<file path="config.mk">
export PLATFORM = ihp-sg13g2
export DESIGN_NAME = pc_sequencer
export DESIGN_NICKNAME = d
export VERILOG_FILES = /design/src/rtl/pc_seq_pkg.sv /design/src/rtl/pc_sequencer_ret_stack.sv /design/src/rtl/pc_sequencer.sv
export SDC_FILE = /design/constraint.sdc
export NUM_CORES = 1
export LEC_CHECK = 0
export BUFFER_PORTS_ARGS = -buffer_cell sg13g2_buf_4
export CORE_MARGIN = 20
export CORE_UTILIZATION = 30
export CTS_BUF_LIST = sg13g2_buf_2
export DETAILED_ROUTE_END_ITERATION = 6
export PLACE_DENSITY = 0.57
export SLEW_MARGIN = 20
export SYNTH_ARGS = -nofsm -noshare
export SYNTH_HDL_FRONTEND = slang
export SYNTH_SLANG_ARGS = --single-unit
</file>
<file path="constraint.sdc">
create_clock -name clk -period 4.6 [get_ports clk]
set_input_delay 0.46 -clock clk [delete_from_list [all_inputs] [get_ports clk]]
set_output_delay 0.46 -clock clk [all_outputs]
set_load 0.1 [all_outputs]
</file>
<file path="src/rtl/pc_seq_pkg.sv">
// Shared types for the program-flow sequencer: flow-op encoding, FSM states
// and the default address width.
package pc_seq_pkg;

    localparam int PC_W_DEFAULT = 20;

    typedef enum logic [2:0] {
        OP_ADV   = 3'd0,
        OP_JMP   = 3'd1,
        OP_JMPZ  = 3'd2,
        OP_JMPNZ = 3'd3,
        OP_CALL  = 3'd4,
        OP_RET   = 3'd5,
        OP_HALT  = 3'd6,
        OP_RSVD  = 3'd7
    } op_code_t;

    typedef enum logic [1:0] {
        ST_BOOT  = 2'd0,
        ST_FETCH = 2'd1,
        ST_EXEC  = 2'd2,
        ST_HALT  = 2'd3
    } state_t;

endpackage

</file>
<file path="src/rtl/pc_sequencer_ret_stack.sv">
// Return-address LIFO; dout always shows the most recently pushed entry.
// The caller guarantees push and pop are never asserted together.
module ret_stack #(
    parameter int PC_W        = 20,
    parameter int STACK_DEPTH = 8
) (
    input  logic            clk,
    input  logic            rst,
    input  logic            push,
    input  logic            pop,
    input  logic [PC_W-1:0] din,
    output logic [PC_W-1:0] dout,
    output logic            full,
    output logic            empty
);

    localparam int AW = $clog2(STACK_DEPTH);

    logic [PC_W-1:0] mem [STACK_DEPTH];
    logic [AW:0]     count;
    logic [AW-1:0]   top_idx;

    // When full the low count bits wrap to zero, so top_idx still lands on the last slot.
    assign top_idx = count[AW-1:0] - AW'(1);
    assign dout    = mem[top_idx];
    assign full    = (count == (AW+1)'(STACK_DEPTH));
    assign empty   = (count == '0);

    always_ff @(posedge clk or posedge rst) begin
        if (rst) begin
            count <= '0;
            for (int i = 0; i < STACK_DEPTH; i++) begin
                mem[i] <= '0;
            end
        end else if (push) begin
            mem[count[AW-1:0]] <= din;
            count              <= count + (AW+1)'(1);
        end else if (pop) begin
            count <= count - (AW+1)'(1);
        end
    end

endmodule

</file>
<file path="src/rtl/pc_sequencer.sv">
// Program-flow sequencer: owns the PC, runs the fetch/exec handshake and
// executes JMP/JMPZ/JMPNZ/CALL/RET/HALT with a return-address stack.
module pc_sequencer
    import pc_seq_pkg::*;
#(
    parameter int              PC_W         = PC_W_DEFAULT,
    parameter int              STACK_DEPTH  = 8,
    parameter logic [PC_W-1:0] RESET_VECTOR = '0
) (
    input  logic            clk,
    input  logic            rst,
    output logic            fetch_req,
    output logic [PC_W-1:0] fetch_addr,
    input  logic            fetch_ack,
    input  logic            op_valid,
    output logic            op_ready,
    input  logic [2:0]      op_code,
    input  logic            zero_flag,
    input  logic [PC_W-1:0] jmp_address,
    output logic [PC_W-1:0] pc,
    output logic            stack_err,
    output logic            halted
);

    state_t          state;
    state_t          next_state;
    op_code_t        op;
    logic            accept;
    logic [PC_W-1:0] pc_inc;
    logic [PC_W-1:0] next_pc;
    logic            push;
    logic            pop;
    logic            err_set;
    logic [PC_W-1:0] stack_top;
    logic            stack_full;
    logic            stack_empty;

    assign op         = op_code_t'(op_code);
    assign accept     = (state == ST_EXEC) && op_valid;
    assign pc_inc     = pc + PC_W'(1);
    assign fetch_addr = pc;

    ret_stack #(
        .PC_W        (PC_W),
        .STACK_DEPTH (STACK_DEPTH)
    ) u_ret_stack (
        .clk   (clk),
        .rst   (rst),
        .push  (push),
        .pop   (pop),
        .din   (pc_inc),
        .dout  (stack_top),
        .full  (stack_full),
        .empty (stack_empty)
    );

    always_ff @(posedge clk or posedge rst) begin
        if (rst) begin
            state     <= ST_BOOT;
            pc        <= RESET_VECTOR;
            stack_err <= 1'b0;
        end else begin
            state <= next_state;
            pc    <= next_pc;
            if (err_set) begin
                stack_err <= 1'b1;
            end
        end
    end

    always_comb begin
        next_state = state;
        unique case (state)
            ST_BOOT:  next_state = ST_FETCH;
            ST_FETCH: if (fetch_ack) next_state = ST_EXEC;
            ST_EXEC:  if (op_valid) next_state = (op == OP_HALT) ? ST_HALT : ST_FETCH;
            ST_HALT:  next_state = ST_HALT;
        endcase
    end

    // Stack overflow/underflow degrades the op to a plain advance.
    always_comb begin
        next_pc = pc;
        push    = 1'b0;
        pop     = 1'b0;
        err_set = 1'b0;
        if (accept) begin
            unique case (op)
                OP_ADV, OP_RSVD: next_pc = pc_inc;
                OP_JMP:          next_pc = jmp_address;
                OP_JMPZ:         next_pc = zero_flag ? jmp_address : pc_inc;
                OP_JMPNZ:        next_pc = zero_flag ? pc_inc : jmp_address;
                OP_CALL: begin
                    if (stack_full) begin
                        err_set = 1'b1;
                        next_pc = pc_inc;
                    end else begin
                        push    = 1'b1;
                        next_pc = jmp_address;
                    end
                end
                OP_RET: begin
                    if (stack_empty) begin
                        err_set = 1'b1;
                        next_pc = pc_inc;
                    end else begin
                        pop     = 1'b1;
                        next_pc = stack_top;
                    end
                end
                OP_HALT:         next_pc = pc;
            endcase
        end
    end

    always_comb begin
        fetch_req = (state == ST_FETCH);
        op_ready  = (state == ST_EXEC);
        halted    = (state == ST_HALT);
    end

endmodule

</file>
Yosys cells after proc, flatten, opt, wreduce, memory -nomap -nowiden --
Index checks and enable logic that the tools add are counted.
Storage, ports and cells: output and inout bits 44, input port bits 28, register bits 187
Cells by class: reduce and logical (&&, ||, !) cells 9, bitwise operators 3, add/sub/neg operators 4, order comparisons 3, multiplexer cells 27, equality and inequality tests 13
Operator list (count):
- $bwmux W160 | 1
- $mux W20 | 7
- $pmux W20 S6 | 1
- $bmux W20 S3 | 1
- $demux W20 S3 | 1
- $add A20 B1 Y20 const B | 1
- $eq A3 B3 Y1 const B | 4
- $mux W1 | 9
- $ge A4 B4 Y1 const B | 2
- $mux W4 | 2
- $not A3 Y4 | 2
- $pmux W2 S4 | 1
- $eq A3 B2 Y1 const B | 2
- $mux W2 | 3
- $add A4 B1 Y4 const B | 1
- $eq A2 B2 Y1 const B | 2
- $eq A4 B4 Y1 const B | 1
- $logic_not A4 Y1 | 1
- $lt A4 B1 Y1 const B | 1
- $reduce_and A2 Y1 | 2
- $sub A4 B1 Y4 const B | 1
- $eq A3 B1 Y1 const B | 1
- $logic_not A3 Y1 | 1
- $sub A3 B1 Y3 const B | 1
- other kinds (9) | 10

Longest topological paths before layout --
Gate-level depths: netlist of run 1.
depth in word-level cells 7, mapped depth 10, depth with buffers taken out 6

By module --
Synthesis of run 1 repeated with hierarchy kept, for this count alone.
Unflattened totals: cells, all modules 828, area total of the unflattened synthesis 17811.8 um^2
Modules (own cells, without submodules):
- ret_stack | times used 1, area each 14159.5 um^2, cells each 552
- pc_sequencer | times used 1, area each 3652.3 um^2, cells each 276

Least setup slack after synthesis of run 1 --
OpenSTA, ideal clock, no wires.
path kind flip-flop to flip-flop, start reg pc[11], in the netlist fetch_addr[11], end reg u_ret_stack.mem[119] (netlist bit), required time 4.467 ns, stages on the path, launching flop included 9, arrival time 1.707 ns, setup time 0.133 ns, path slack 2.760 ns, cells stage by stage dfrbpq_1 buf_4 nand4_1 nor4_2 and3_1 buf_8 and2_2 xnor2_1 a21oi_1
On the way: word-level cells in the longest chain between the ends 2
Ends and longest elaborated chain:
- start: declaration | line pc_sequencer.sv:20 | output logic [PC_W-1:0] pc,
- start signal: assignment | line pc_sequencer.sv:64 | pc <= next_pc;
- $add A20 B1 Y20 | line pc_sequencer.sv:40 | assign pc_inc = pc + PC_W'(1);
- $bwmux W160 | line pc_sequencer_ret_stack.sv:36 | mem[count[AW-1:0]] <= din;
- end signal: indexed assignment | line pc_sequencer_ret_stack.sv:36
- end: declaration | line pc_sequencer_ret_stack.sv:19 | logic [PC_W-1:0] mem [STACK_DEPTH];
No other way between the ends. A chain may end at the register's enable or synchronous reset.

Worst setup path after layout of run 1 --
start reg state[1], end reg u_ret_stack.mem[111] (netlist bit)
On the way: word-level cells in the longest chain between the ends 3
Ends and longest elaborated chain:
- start: declaration | line pc_sequencer.sv:25 | state_t state;
- start signal: assignment | line pc_sequencer.sv:63 | state <= next_state;
- $eq A2 B2 Y1 | line pc_sequencer.sv:39 | assign accept = (state == ST_EXEC) && op_valid;
- $logic_and A1 B1 Y1 | line pc_sequencer.sv:39
- $mux W1 | line pc_sequencer.sv:87 | if (accept) begin
No other way between the ends.

==> qor.yml, run 1 <==
status: "complete, but fails checks"
violations: "fanout limit"
maxClockFrequency_ghz: 0.440
drt_wl_total_mm: 36.1
synth_cell_type_count: 34
core_area_sq_mm: 0.0558
worstPathArrival_ns: 2.58
setup_viol: 0
p_leak_nw: 2410
cap_violations: 0
synth-xor-area-share: 0.0196
peakVddDrop_uv: 2040
synthesis.nets: 963
fillers: 3590
synthTopCellsByCount: "dfrbpq_1, nor2_1, a21oi_1"
slew_headroom: 0.771
die_w_microns: 278
finalCritPeriodShare: 0.495
grt_pass1_wl_mm: 55.5
hold_violations: 0
clk_pin_slew_worst_paths_ns: 0.07
antenna_left: 0
place_congestion: 0.456
dp_hpwl_mm: 27.7
worstPathCellList: "nor2b_2 -> nand4_1 -> buf_1 -> nor4_2 -> buf_1 -> buf_1 -> buf_1 -> nor2_1 -> a21oi_1"
finalPower_mw: 3.67
final_nets: 1098
synth.most_common_cell: "dfrbpq_1"
cts.sinks: 187
cts_tree: "built"
holdBufCountCts: 0
port_buffers: 71
yosysSeqAreaShare: 0.537
synth_cells: 935
drive_gt1_frac: 0.120
design_area_sq_mm: 0.0185
startpoint_type: "flop"
synthFlopType: "dfrbpq_1"
holdCritPathClass: "in2reg"
critPathMaxFanout: 8
syn_area_sq_mm: 0.0170
yosys-top-cells-area: "dfrbpq_1, a21oi_1, nor2_1, mux4_1, mux2_1"
taps: 0
clockRootBuffer: "buf_2"
tns_ns: 0
vias_per_cell: 6.84
dieHeight_microns: 278
report.final.slew_viol_count: 0
clock_path_buffers: 3
track_usage: 0.0612
slowest_stage: "nand4_1"
yosysTopAreaCellShare: 0.537
wl_per_cell_microns: 33.7
power_density_mw_per_mm2: 198
die_area_sq_mm: 0.0775
grt_pass1_vias: 7665
muxShareOfSynthArea: 0.103
ys_ff_latch: 187
synth.largest_area_cell: "dfrbpq_1"
vias: 7339
end_kind: "flop"
required_ns: 4.90
area_growth_syn_to_layout_pct: 8.57
antenna_found_initial: 0
crit_path_frequent_cell: "buf_1"
cts_resized: 0
n_antenna_cell: 0
row_count: 62
grt_max_degree: 17
first_pass_iters: 4
synthSimpleGateAreaFrac: 0.144
max_stage_delay_ns: 0.39
h-tree-depth: 5
crit_buf_inv: 4
numCtsBuffers: 49
io-pin-count: 72
placed_area_sq_mm: 0.0180
worstSetupPathType: "reg2reg"
grt_overflow: 0
start_util: 0.306
finalCriticalPeriod_ns: 2.27
insertion_delay_ns: 0.45
avgSynthCellArea_sq_um: 18.2
drc: 0
drtIter0Drc: 281
postCtsSetupBuffers: 0
synth_comb_area_leader: "simple AND/OR/NAND/NOR gates"
skew_ns: 0.0191
synth_compound_area_frac: 0.137
max_slew.worst_pin.slew_ns: 0.575
cp_top_family: "simple AND/OR/NAND/NOR gates"
rsz0062_at_grt: "no"
yosys_warnings: 1
drv_fanout: 1
worst reg2reg max path, stage by stage, from the launching register on:
cell,delay (ns)
dfrbpq_1,0.23
nor2b_2,0.17
nand4_1,0.39
buf_1,0.23
nor4_2,0.36
buf_1,0.24
buf_1,0.17
buf_1,0.20
nor2_1,0.07
a21oi_1,0.07
flip-flops by register name (all words and copies together) (netlist names):
signal	flops
stack_err	1
u_ret_stack.count	4
u_ret_stack.mem	160
fetch_addr	20
state	2
kinds of logic after synthesis:
group / after synthesis
xor+xnor: 23
buf+inv: 122
compound gates: 244
simple gates: 295
flops: 187
mux: 64
cells in the final DEF (no fill, tap or decap), drive strengths merged:
| cell type | count |
|---|---|
| nand3b | 5 |
| a21oi | 148 |
| and4 | 2 |
| nand2b | 7 |
| dfrbpq | 187 |
| or3 | 1 |
| nand3 | 13 |
| a21o | 10 |
| mux2 | 34 |
| xnor2 | 14 |
| and2 | 11 |
| nor4 | 7 |
| nand2 | 46 |
| a22oi | 33 |
| a221oi | 6 |
| and3 | 6 |
| nor2b | 9 |
| nor2 | 163 |
| or2 | 2 |
| mux4 | 30 |
| buf | 242 |
| nand4 | 8 |
| nor3 | 15 |
| xor2 | 9 |
| inv | 18 |
| o21ai | 47 |
path summary, 6_finish.rpt:
kind | startpoint | endpoint | slack [ns] | cells past startpoint
hold / removal | op_valid | state[0] | 0.19 | 3
min in group asynchronous | rst | u_ret_stack.mem[156] | 0.52 | 3
setup reg to reg | state[1] | u_ret_stack.mem[111] | 2.33 | 9
hold reg to reg | u_ret_stack.mem[151] | u_ret_stack.mem[151] | 0.29 | 2
setup / recovery | state[1] | u_ret_stack.mem[111] | 2.33 | 9
max in group asynchronous | rst | u_ret_stack.mem[45] | 3.27 | 6
final cells by class:
class	count	area, sq um	share of cell area
clock buffer	49	445	0.0240
clock inverter	5	27.2	0.00147
inverter	13	70.8	0.00382
multi-input combinational	626	6890	0.372
sequential	187	9160	0.495
timing repair buffer	193	1920	0.104
layer usage:
metal	GRT usage	wire (microns)	vias to the layer above
Metal1	-	-	3685
Metal2	0.140	17200	3517
Metal3	0.108	17900	137
Metal4	0.000612	1030	0
Metal5	0	0	-
power breakdown:
| group | internal (mW) | total [mW] | switching, mW |
|---|---|---|---|
| Clock | 0.215 | 0.595 | 0.378 |
| Sequential | 2.26 | 2.32 | 0.0554 |
| Combinational | 0.227 | 0.758 | 0.532 |
| Total | 2.70 | 3.67 | 0.965 |
through the flow:
| stage | util | hold slack (ns) | setup WS [ns] | instances |
|---|---|---|---|---|
| after floorplan | - | 0.262 | 0.759 | 935 |
| after global placement | 0.323 | 0.272 | 2.22 | 1019 |
| after detailed placement | 0.323 | 0.278 | 2.18 | 1019 |
| after CTS | 0.332 | 0.176 | 2.30 | 1073 |
| after global routing | 0.332 | 0.143 | 2.12 | 1073 |
| final | 0.332 | 0.189 | 2.33 | 1073 |
No activity file was read; power rests on OpenSTA's default activity.
==> inputs of run 2 (changes only) <==
- PLACE_DENSITY: 0.57 -> 0.59
- clock period: 4.6 -> 1.8 ns (I/O delays scaled with it)
==> run 2 against run 1 <==
Total power increased to 2.6 times the previous value; via count increased by 3.0%; setup slack got worse by 2.2 ns; sequential share of layout area decreased by 2.3 points; clock-buffer cell count unchanged; final cell count increased by 5.9%; combinational power increased to 2.7 times the previous value; design area increased by 4.9%; the flow still finishes with violations (fanout limit); die area unchanged; highest routed layer is now Metal5; non-clock buffer count increased by 63; register-to-register slack got worse by 2.2 ns; sequential power increased to 2.5 times the previous value.
==> qor.yml, run 2 (synthesized netlist as in run 1, its figures left out) <==
min_from: "jmp_address[8]"
grt_pass1_vias: 7906  # +3.1%
status: "complete, but fails checks"
hold_violations: 0  # unchanged
startpoint_type: "flop"
end_kind: "flop"
cts.sinks: 187  # unchanged
peakVddDrop_uv: 3890  # +90%
drtIter0Drc: 331  # +18%
final_cell_mix: "dfrbpq_1, nor2_1, a21oi_1, buf_1, buf_2"
drv_fanout: 1  # unchanged
finalCritPeriodShare: 0.909  # +0.415
placed_area_sq_mm: 0.0187  # +3.4%
holdPathEnd: "fetch_addr[8]"
numCtsBuffers: 49  # unchanged
antenna_found_initial: 0  # unchanged
clockRootBuffer: "buf_2"
tns_ns: 0  # unchanged
clk_pin_slew_worst_paths_ns: 0.09  # +0.02 ns
finalWorstSetupSlack_ns: 0.164  # -2.16 ns
holdCritPathClass: "in2reg"
place_congestion: 0.463  # +1.4%
grt_pass1_wl_mm: 55.8  # +0.65%
max_slew.worst_pin.slew_ns: 0.500  # -0.0757 ns
die_w_microns: 278  # unchanged
power_density_mw_per_mm2: 488  # +150%
worstRegToRegCells: 6  # -3
maxClockFrequency_ghz: 0.611  # +39%
grt_busiest_layer: "Metal2"
required_ns: 2.12  # -2.78 ns
critPathMaxFanout: 8  # unchanged
largest_register_ffs: 160  # unchanged
setup_viol: 0  # unchanged
clock_path_buffers: 3  # unchanged
r2r-start: "fetch_addr[2]"
cap_violations: 0  # unchanged
row_count: 62  # unchanged
taps: 0  # unchanged
timing.hold.ws_ns: 0.0479  # -0.141 ns
die_area_sq_mm: 0.0775  # unchanged
grt_overflow: 0  # unchanged
skew_ns: 0.0273  # +0.00820 ns
top_register: "u_ret_stack.mem"
use_metal4: 0.00200  # +0.00139
track_usage: 0.0621  # +0.000887
rr_endpoint: "u_ret_stack.mem[94]"
core_area_sq_mm: 0.0558  # unchanged
final_common_cell: "dfrbpq_1"
port_buffers: 71  # unchanged
utilization: 0.348  # +0.0161
place_ws_ns: 0.0882  # -2.09 ns
dp_hpwl_mm: 28.2  # +1.5%
reg2reg_setup_slack_ns: 0.16  # -2.16 ns
drt_wl_total_mm: 36.7  # +1.5%
n_antenna_cell: 0  # unchanged
area_growth_syn_to_layout_pct: 13.8
design_area_sq_mm: 0.0194  # +4.9%
fillers: 3524  # -1.8%
vias_per_cell: 6.65  # -2.7%
report.final.slew_viol_count: 0  # unchanged
worstSetupPathType: "reg2reg"
rsz0062_at_grt: "no"
holdPathStages: 4  # +1
first_pass_iters: 4  # unchanged
h-tree-depth: 5  # unchanged
vias: 7558  # +3.0%
p_leak_nw: 2380  # -1.3%
metal3_usage: 0.101  # -0.00628
drive_gt1_frac: 0.159  # +0.0391
wl_per_cell_microns: 32.3  # -4.1%
start_util: 0.306  # unchanged
slew_headroom: 0.801  # +0.0302
drc: 0  # unchanged
grt_use_metal2: 0.150  # +0.0106
worstPathArrival_ns: 1.96  # -0.62 ns
dp.cells: 1064  # +4.4%
final_nets: 1161  # +5.7%
stdcell_count: 1136  # +5.9%
finalCriticalPeriod_ns: 1.64  # -0.638 ns
antenna_left: 0  # unchanged
cts_tree: "built"
finalPower_mw: 9.47  # +160%
violations: "fanout limit"
dieHeight_microns: 278  # unchanged
insertion_delay_ns: 0.47  # +0.02 ns
grt_max_degree: 17  # unchanged
io-pin-count: 72  # unchanged
-- run 2: changes by cell type in the layout (fill, tap and decap cells not counted), sizes merged --
| cell | change |
|---|---|
| buf | +49 |
| dlygate4sd3 | +14 |
-- run 2: critical path, cell delays in order (launching register included) --
cell and delay [ns]:
dfrbpq_1 0.30, and4_1 0.29, nand4_1 0.26, nor3_1 0.17
xnor2_1 0.15, buf_1 0.21, a21oi_1 0.10
-- run 2: report_power, final --
group | switching, mW | total (mW) | internal [mW]
clock | 0.968 | 1.52 | 0.549
sequential | 0.128 | 5.91 | 5.79
combinational | 1.41 | 2.03 | 0.622
-- run 2: worst max-delay path by stage --
stage	from	endpoint	slack, ns	cells after the start
after floorplan	fetch_addr[8]	u_ret_stack.mem[119]	0.02	7
after global placement	fetch_addr[14]	u_ret_stack.mem[79]	0.11	6
after detailed placement	fetch_addr[14]	u_ret_stack.mem[59]	0.09	6
after CTS	fetch_addr[14]	u_ret_stack.mem[59]	0.07	6
after global routing	state[1]	u_ret_stack.mem[113]	0.02	7
final	fetch_addr[2]	u_ret_stack.mem[94]	0.16	6
-- run 2: layout make-up --
cell class,instances,area [sq um],area share
Sequential cell,187,9170,0.472
Multi-Input combinational cell,626,6890,0.355
Timing Repair Buffer,256,2800,0.144
Clock buffer,49,445,0.0229
Inverter,13,76.2,0.00393
Clock inverter,5,27.2,0.00140
-- run 2: what timing repair did --
action / 4_1_cts / 5_1_grt
setup buffers: 0 / 4
hold endpoints to repair: 9 / 4
hold buffers: 10 / 4
resized for setup: 0 / 2
setup endpoints to repair: 0 / 31
-- run 2: layer usage --
layer / share of wire / wire [microns]
Metal5: 0.00082 / 30
Metal4: 0.029 / 1070
Metal3: 0.46 / 16800
Metal2: 0.51 / 18800
==> inputs of run 3 (changes only) <==
==> constraint.sdc (replaced) <==
create_clock -name clk -period 1.8 [get_ports clk]
set_input_delay 0 -clock clk [delete_from_list [all_inputs] [get_ports clk]]
set_output_delay 0 -clock clk [all_outputs]
set_load 0.1 [all_outputs]
==> run 3 against run 2 <==
The run still ends with fanout limit unresolved; sequential power barely moved; largest power group unchanged; design area is 1.0% higher; clock-buffer cell count grew 1; highest routed layer is now Metal4; core utilization is 0.36 points higher; setup slack got worse by 0.052 ns; sequential share of layout area decreased by 0.48 points; global-route usage up 0.21 points.
==> qor.yml, run 3 (synthesized netlist as in run 1, its figures left out) <==
largest_register_ffs: 160  # unchanged
hold_violations: 0  # unchanged
antenna_left: 0  # unchanged
finalWorstSetupSlack_ns: 0.111  # -0.0522 ns
drtIter0Drc: 417  # +26%
die_area_sq_mm: 0.0775  # unchanged
drt_wl_total_mm: 37.9  # +3.5%
drv_fanout: 1  # unchanged
drive_gt1_frac: 0.156  # -0.00381
tns_ns: 0  # unchanged
grt_pass1_wl_mm: 57.6  # +3.2%
track_usage: 0.0642  # +0.00209
holdCritPathClass: "in2reg"
grt_overflow: 0  # unchanged
min_from: "zero_flag"
wl_per_cell_microns: 33.0  # +2.2%
report.final.slew_viol_count: 0  # unchanged
grt_max_degree: 17  # unchanged
finalPower_mw: 9.51  # +0.48%
clock_path_buffers: 3  # unchanged
rsz0062_at_grt: "no"
status: "complete, but fails checks"
wl_metal3_mm: 18.3  # +8.9%
slowest_stage: "dlygate4sd3_1"
first_pass_iters: 4  # unchanged
h-tree-depth: 5  # unchanged
worstSetupPathType: "reg2reg"
drc: 0  # unchanged
top_register: "u_ret_stack.mem"
numCtsBuffers: 49  # unchanged
skew_ns: 0.0237  # -0.00356 ns
power_density_mw_per_mm2: 485  # -0.56%
wl_metal2_mm: 18.6  # -0.90%
antenna_found_initial: 0  # unchanged
setup_viol: 0  # unchanged
startpoint_type: "flop"
worstPathArrival_ns: 2.04  # +0.08 ns
r2r-start: "u_ret_stack.count[0]"
row_count: 62  # unchanged
end_kind: "flop"
place_congestion: 0.455  # -1.8%
start_util: 0.306  # unchanged
grt_pass1_vias: 8121  # +2.7%
violations: "fanout limit"
max_stage_delay_ns: 0.39  # +0.09 ns
vias: 7696  # +1.8%
area_growth_syn_to_layout_pct: 15.0
cp_top_family: "buffers and inverters"
max_slew.worst_pin.slew_ns: 0.469  # -0.0312 ns
final_common_cell: "dfrbpq_1"
port_buffers: 71  # unchanged
maxClockFrequency_ghz: 0.592  # -3.1%
final_nets: 1175  # +1.2%
slew_headroom: 0.813  # +0.0124
critPathMaxFanout: 6  # -2
required_ns: 2.15  # +0.03 ns
cap_violations: 0  # unchanged
n_antenna_cell: 0  # unchanged
core_area_sq_mm: 0.0558  # unchanged
cts.sinks: 187  # unchanged
vias_per_cell: 6.69  # +0.50%
peakVddDrop_uv: 7580  # +95%
insertion_delay_ns: 0.45  # -0.02 ns
place_ws_ns: 0.131  # +0.0430 ns
cts_tree: "built"
timing.hold.ws_ns: 0.104  # +0.0559 ns
clockRootBuffer: "buf_2"
dieHeight_microns: 278  # unchanged
final_cell_mix: "dfrbpq_1, nor2_1, a21oi_1, buf_1, buf_4"
taps: 0  # unchanged
wl_metal4_mm: 1.06  # -0.84%
io-pin-count: 72  # unchanged
crit_buf_inv: 2  # +1
dp_hpwl_mm: 28.7  # +2.0%
clk_pin_slew_worst_paths_ns: 0.09  # about the same
finalCritPeriodShare: 0.938  # +0.0290
finalCriticalPeriod_ns: 1.69  # +0.0522 ns
crit_start: "u_ret_stack.count[0]"
die_w_microns: 278  # unchanged
worstPathCellList: "nor4_2 -> nor2_2 -> buf_2 -> a22oi_1 -> o21ai_1 -> dlygate4sd3_1 -> a21o_1"
p_leak_nw: 2370  # -0.51%
run 3: cell types whose count changed in the layout (fill, tap and decap cells not counted), sizes merged:
cell,delta
dlygate4sd3,+15
run 3: path summary, 6_finish.rpt:
path	endpoint	slack, ns	cells after the start
min reg2reg	u_ret_stack.mem[150]	0.29	2
max reg2reg	fetch_addr[6]	0.11	7
max in group asynchronous	u_ret_stack.mem[95]	0.93	6
min in group asynchronous	u_ret_stack.mem[17]	0.29	4
max	fetch_addr[6]	0.11	7
min	fetch_addr[18]	0.10	6
run 3: final cells by class:
type	instances	area [sq um]
multi-input combinational	626	6900
fill	3514	36200
clock buffer	50	454
sequential	187	9170
inverter	13	76.2
clock inverter	5	27.2
timing repair buffer	270	2980
run 3: report_power, final:
| group | switching, mW | total, mW | internal (mW) |
|---|---|---|---|
| logic | 1.39 | 2.02 | 0.634 |
| registers | 0.145 | 5.93 | 5.78 |
| clock network | 0.999 | 1.56 | 0.560 |
run 3: per-layer routing:
| metal | vias up | track usage | part of all wire |
|---|---|---|---|
| Metal5 | - | 0 | 0 |
| Metal4 | 0 | 0.000223 | 0.028 |
| Metal3 | 119 | 0.110 | 0.48 |
| Metal2 | 3728 | 0.150 | 0.49 |
| Metal1 | 3849 | - | - |
run 3: timing repair:
| action | CTS | global route |
|---|---|---|
| endpoints found under the setup margin | 0 | 23 |
| endpoints found under the hold margin | 40 | 1 |
| hold buffers | 28 | 1 |
| setup buffers | 0 | 3 |
| gates resized for setup | 0 | 8 |
run 3: worst min-delay path: cells and delay by family:
| kind | cells | cell delay, ns |
|---|---|---|
| AO/OA/AOI/OAI | 4 | 0.34 |
| AND/OR/NAND/NOR | 1 | 0.11 |
| buffers and inverters | 1 | 0.06 |
run 3: through the flow:
step,util,std cells,cell area (sq um)
2_1_floorplan,-,935,17100
3_3_place_gp,0.333,1064,18600
3_5_place_dp,0.333,1064,18600
4_1_cts,0.350,1147,19500
5_1_grt,0.351,1151,19600
6_report,0.351,1151,19600
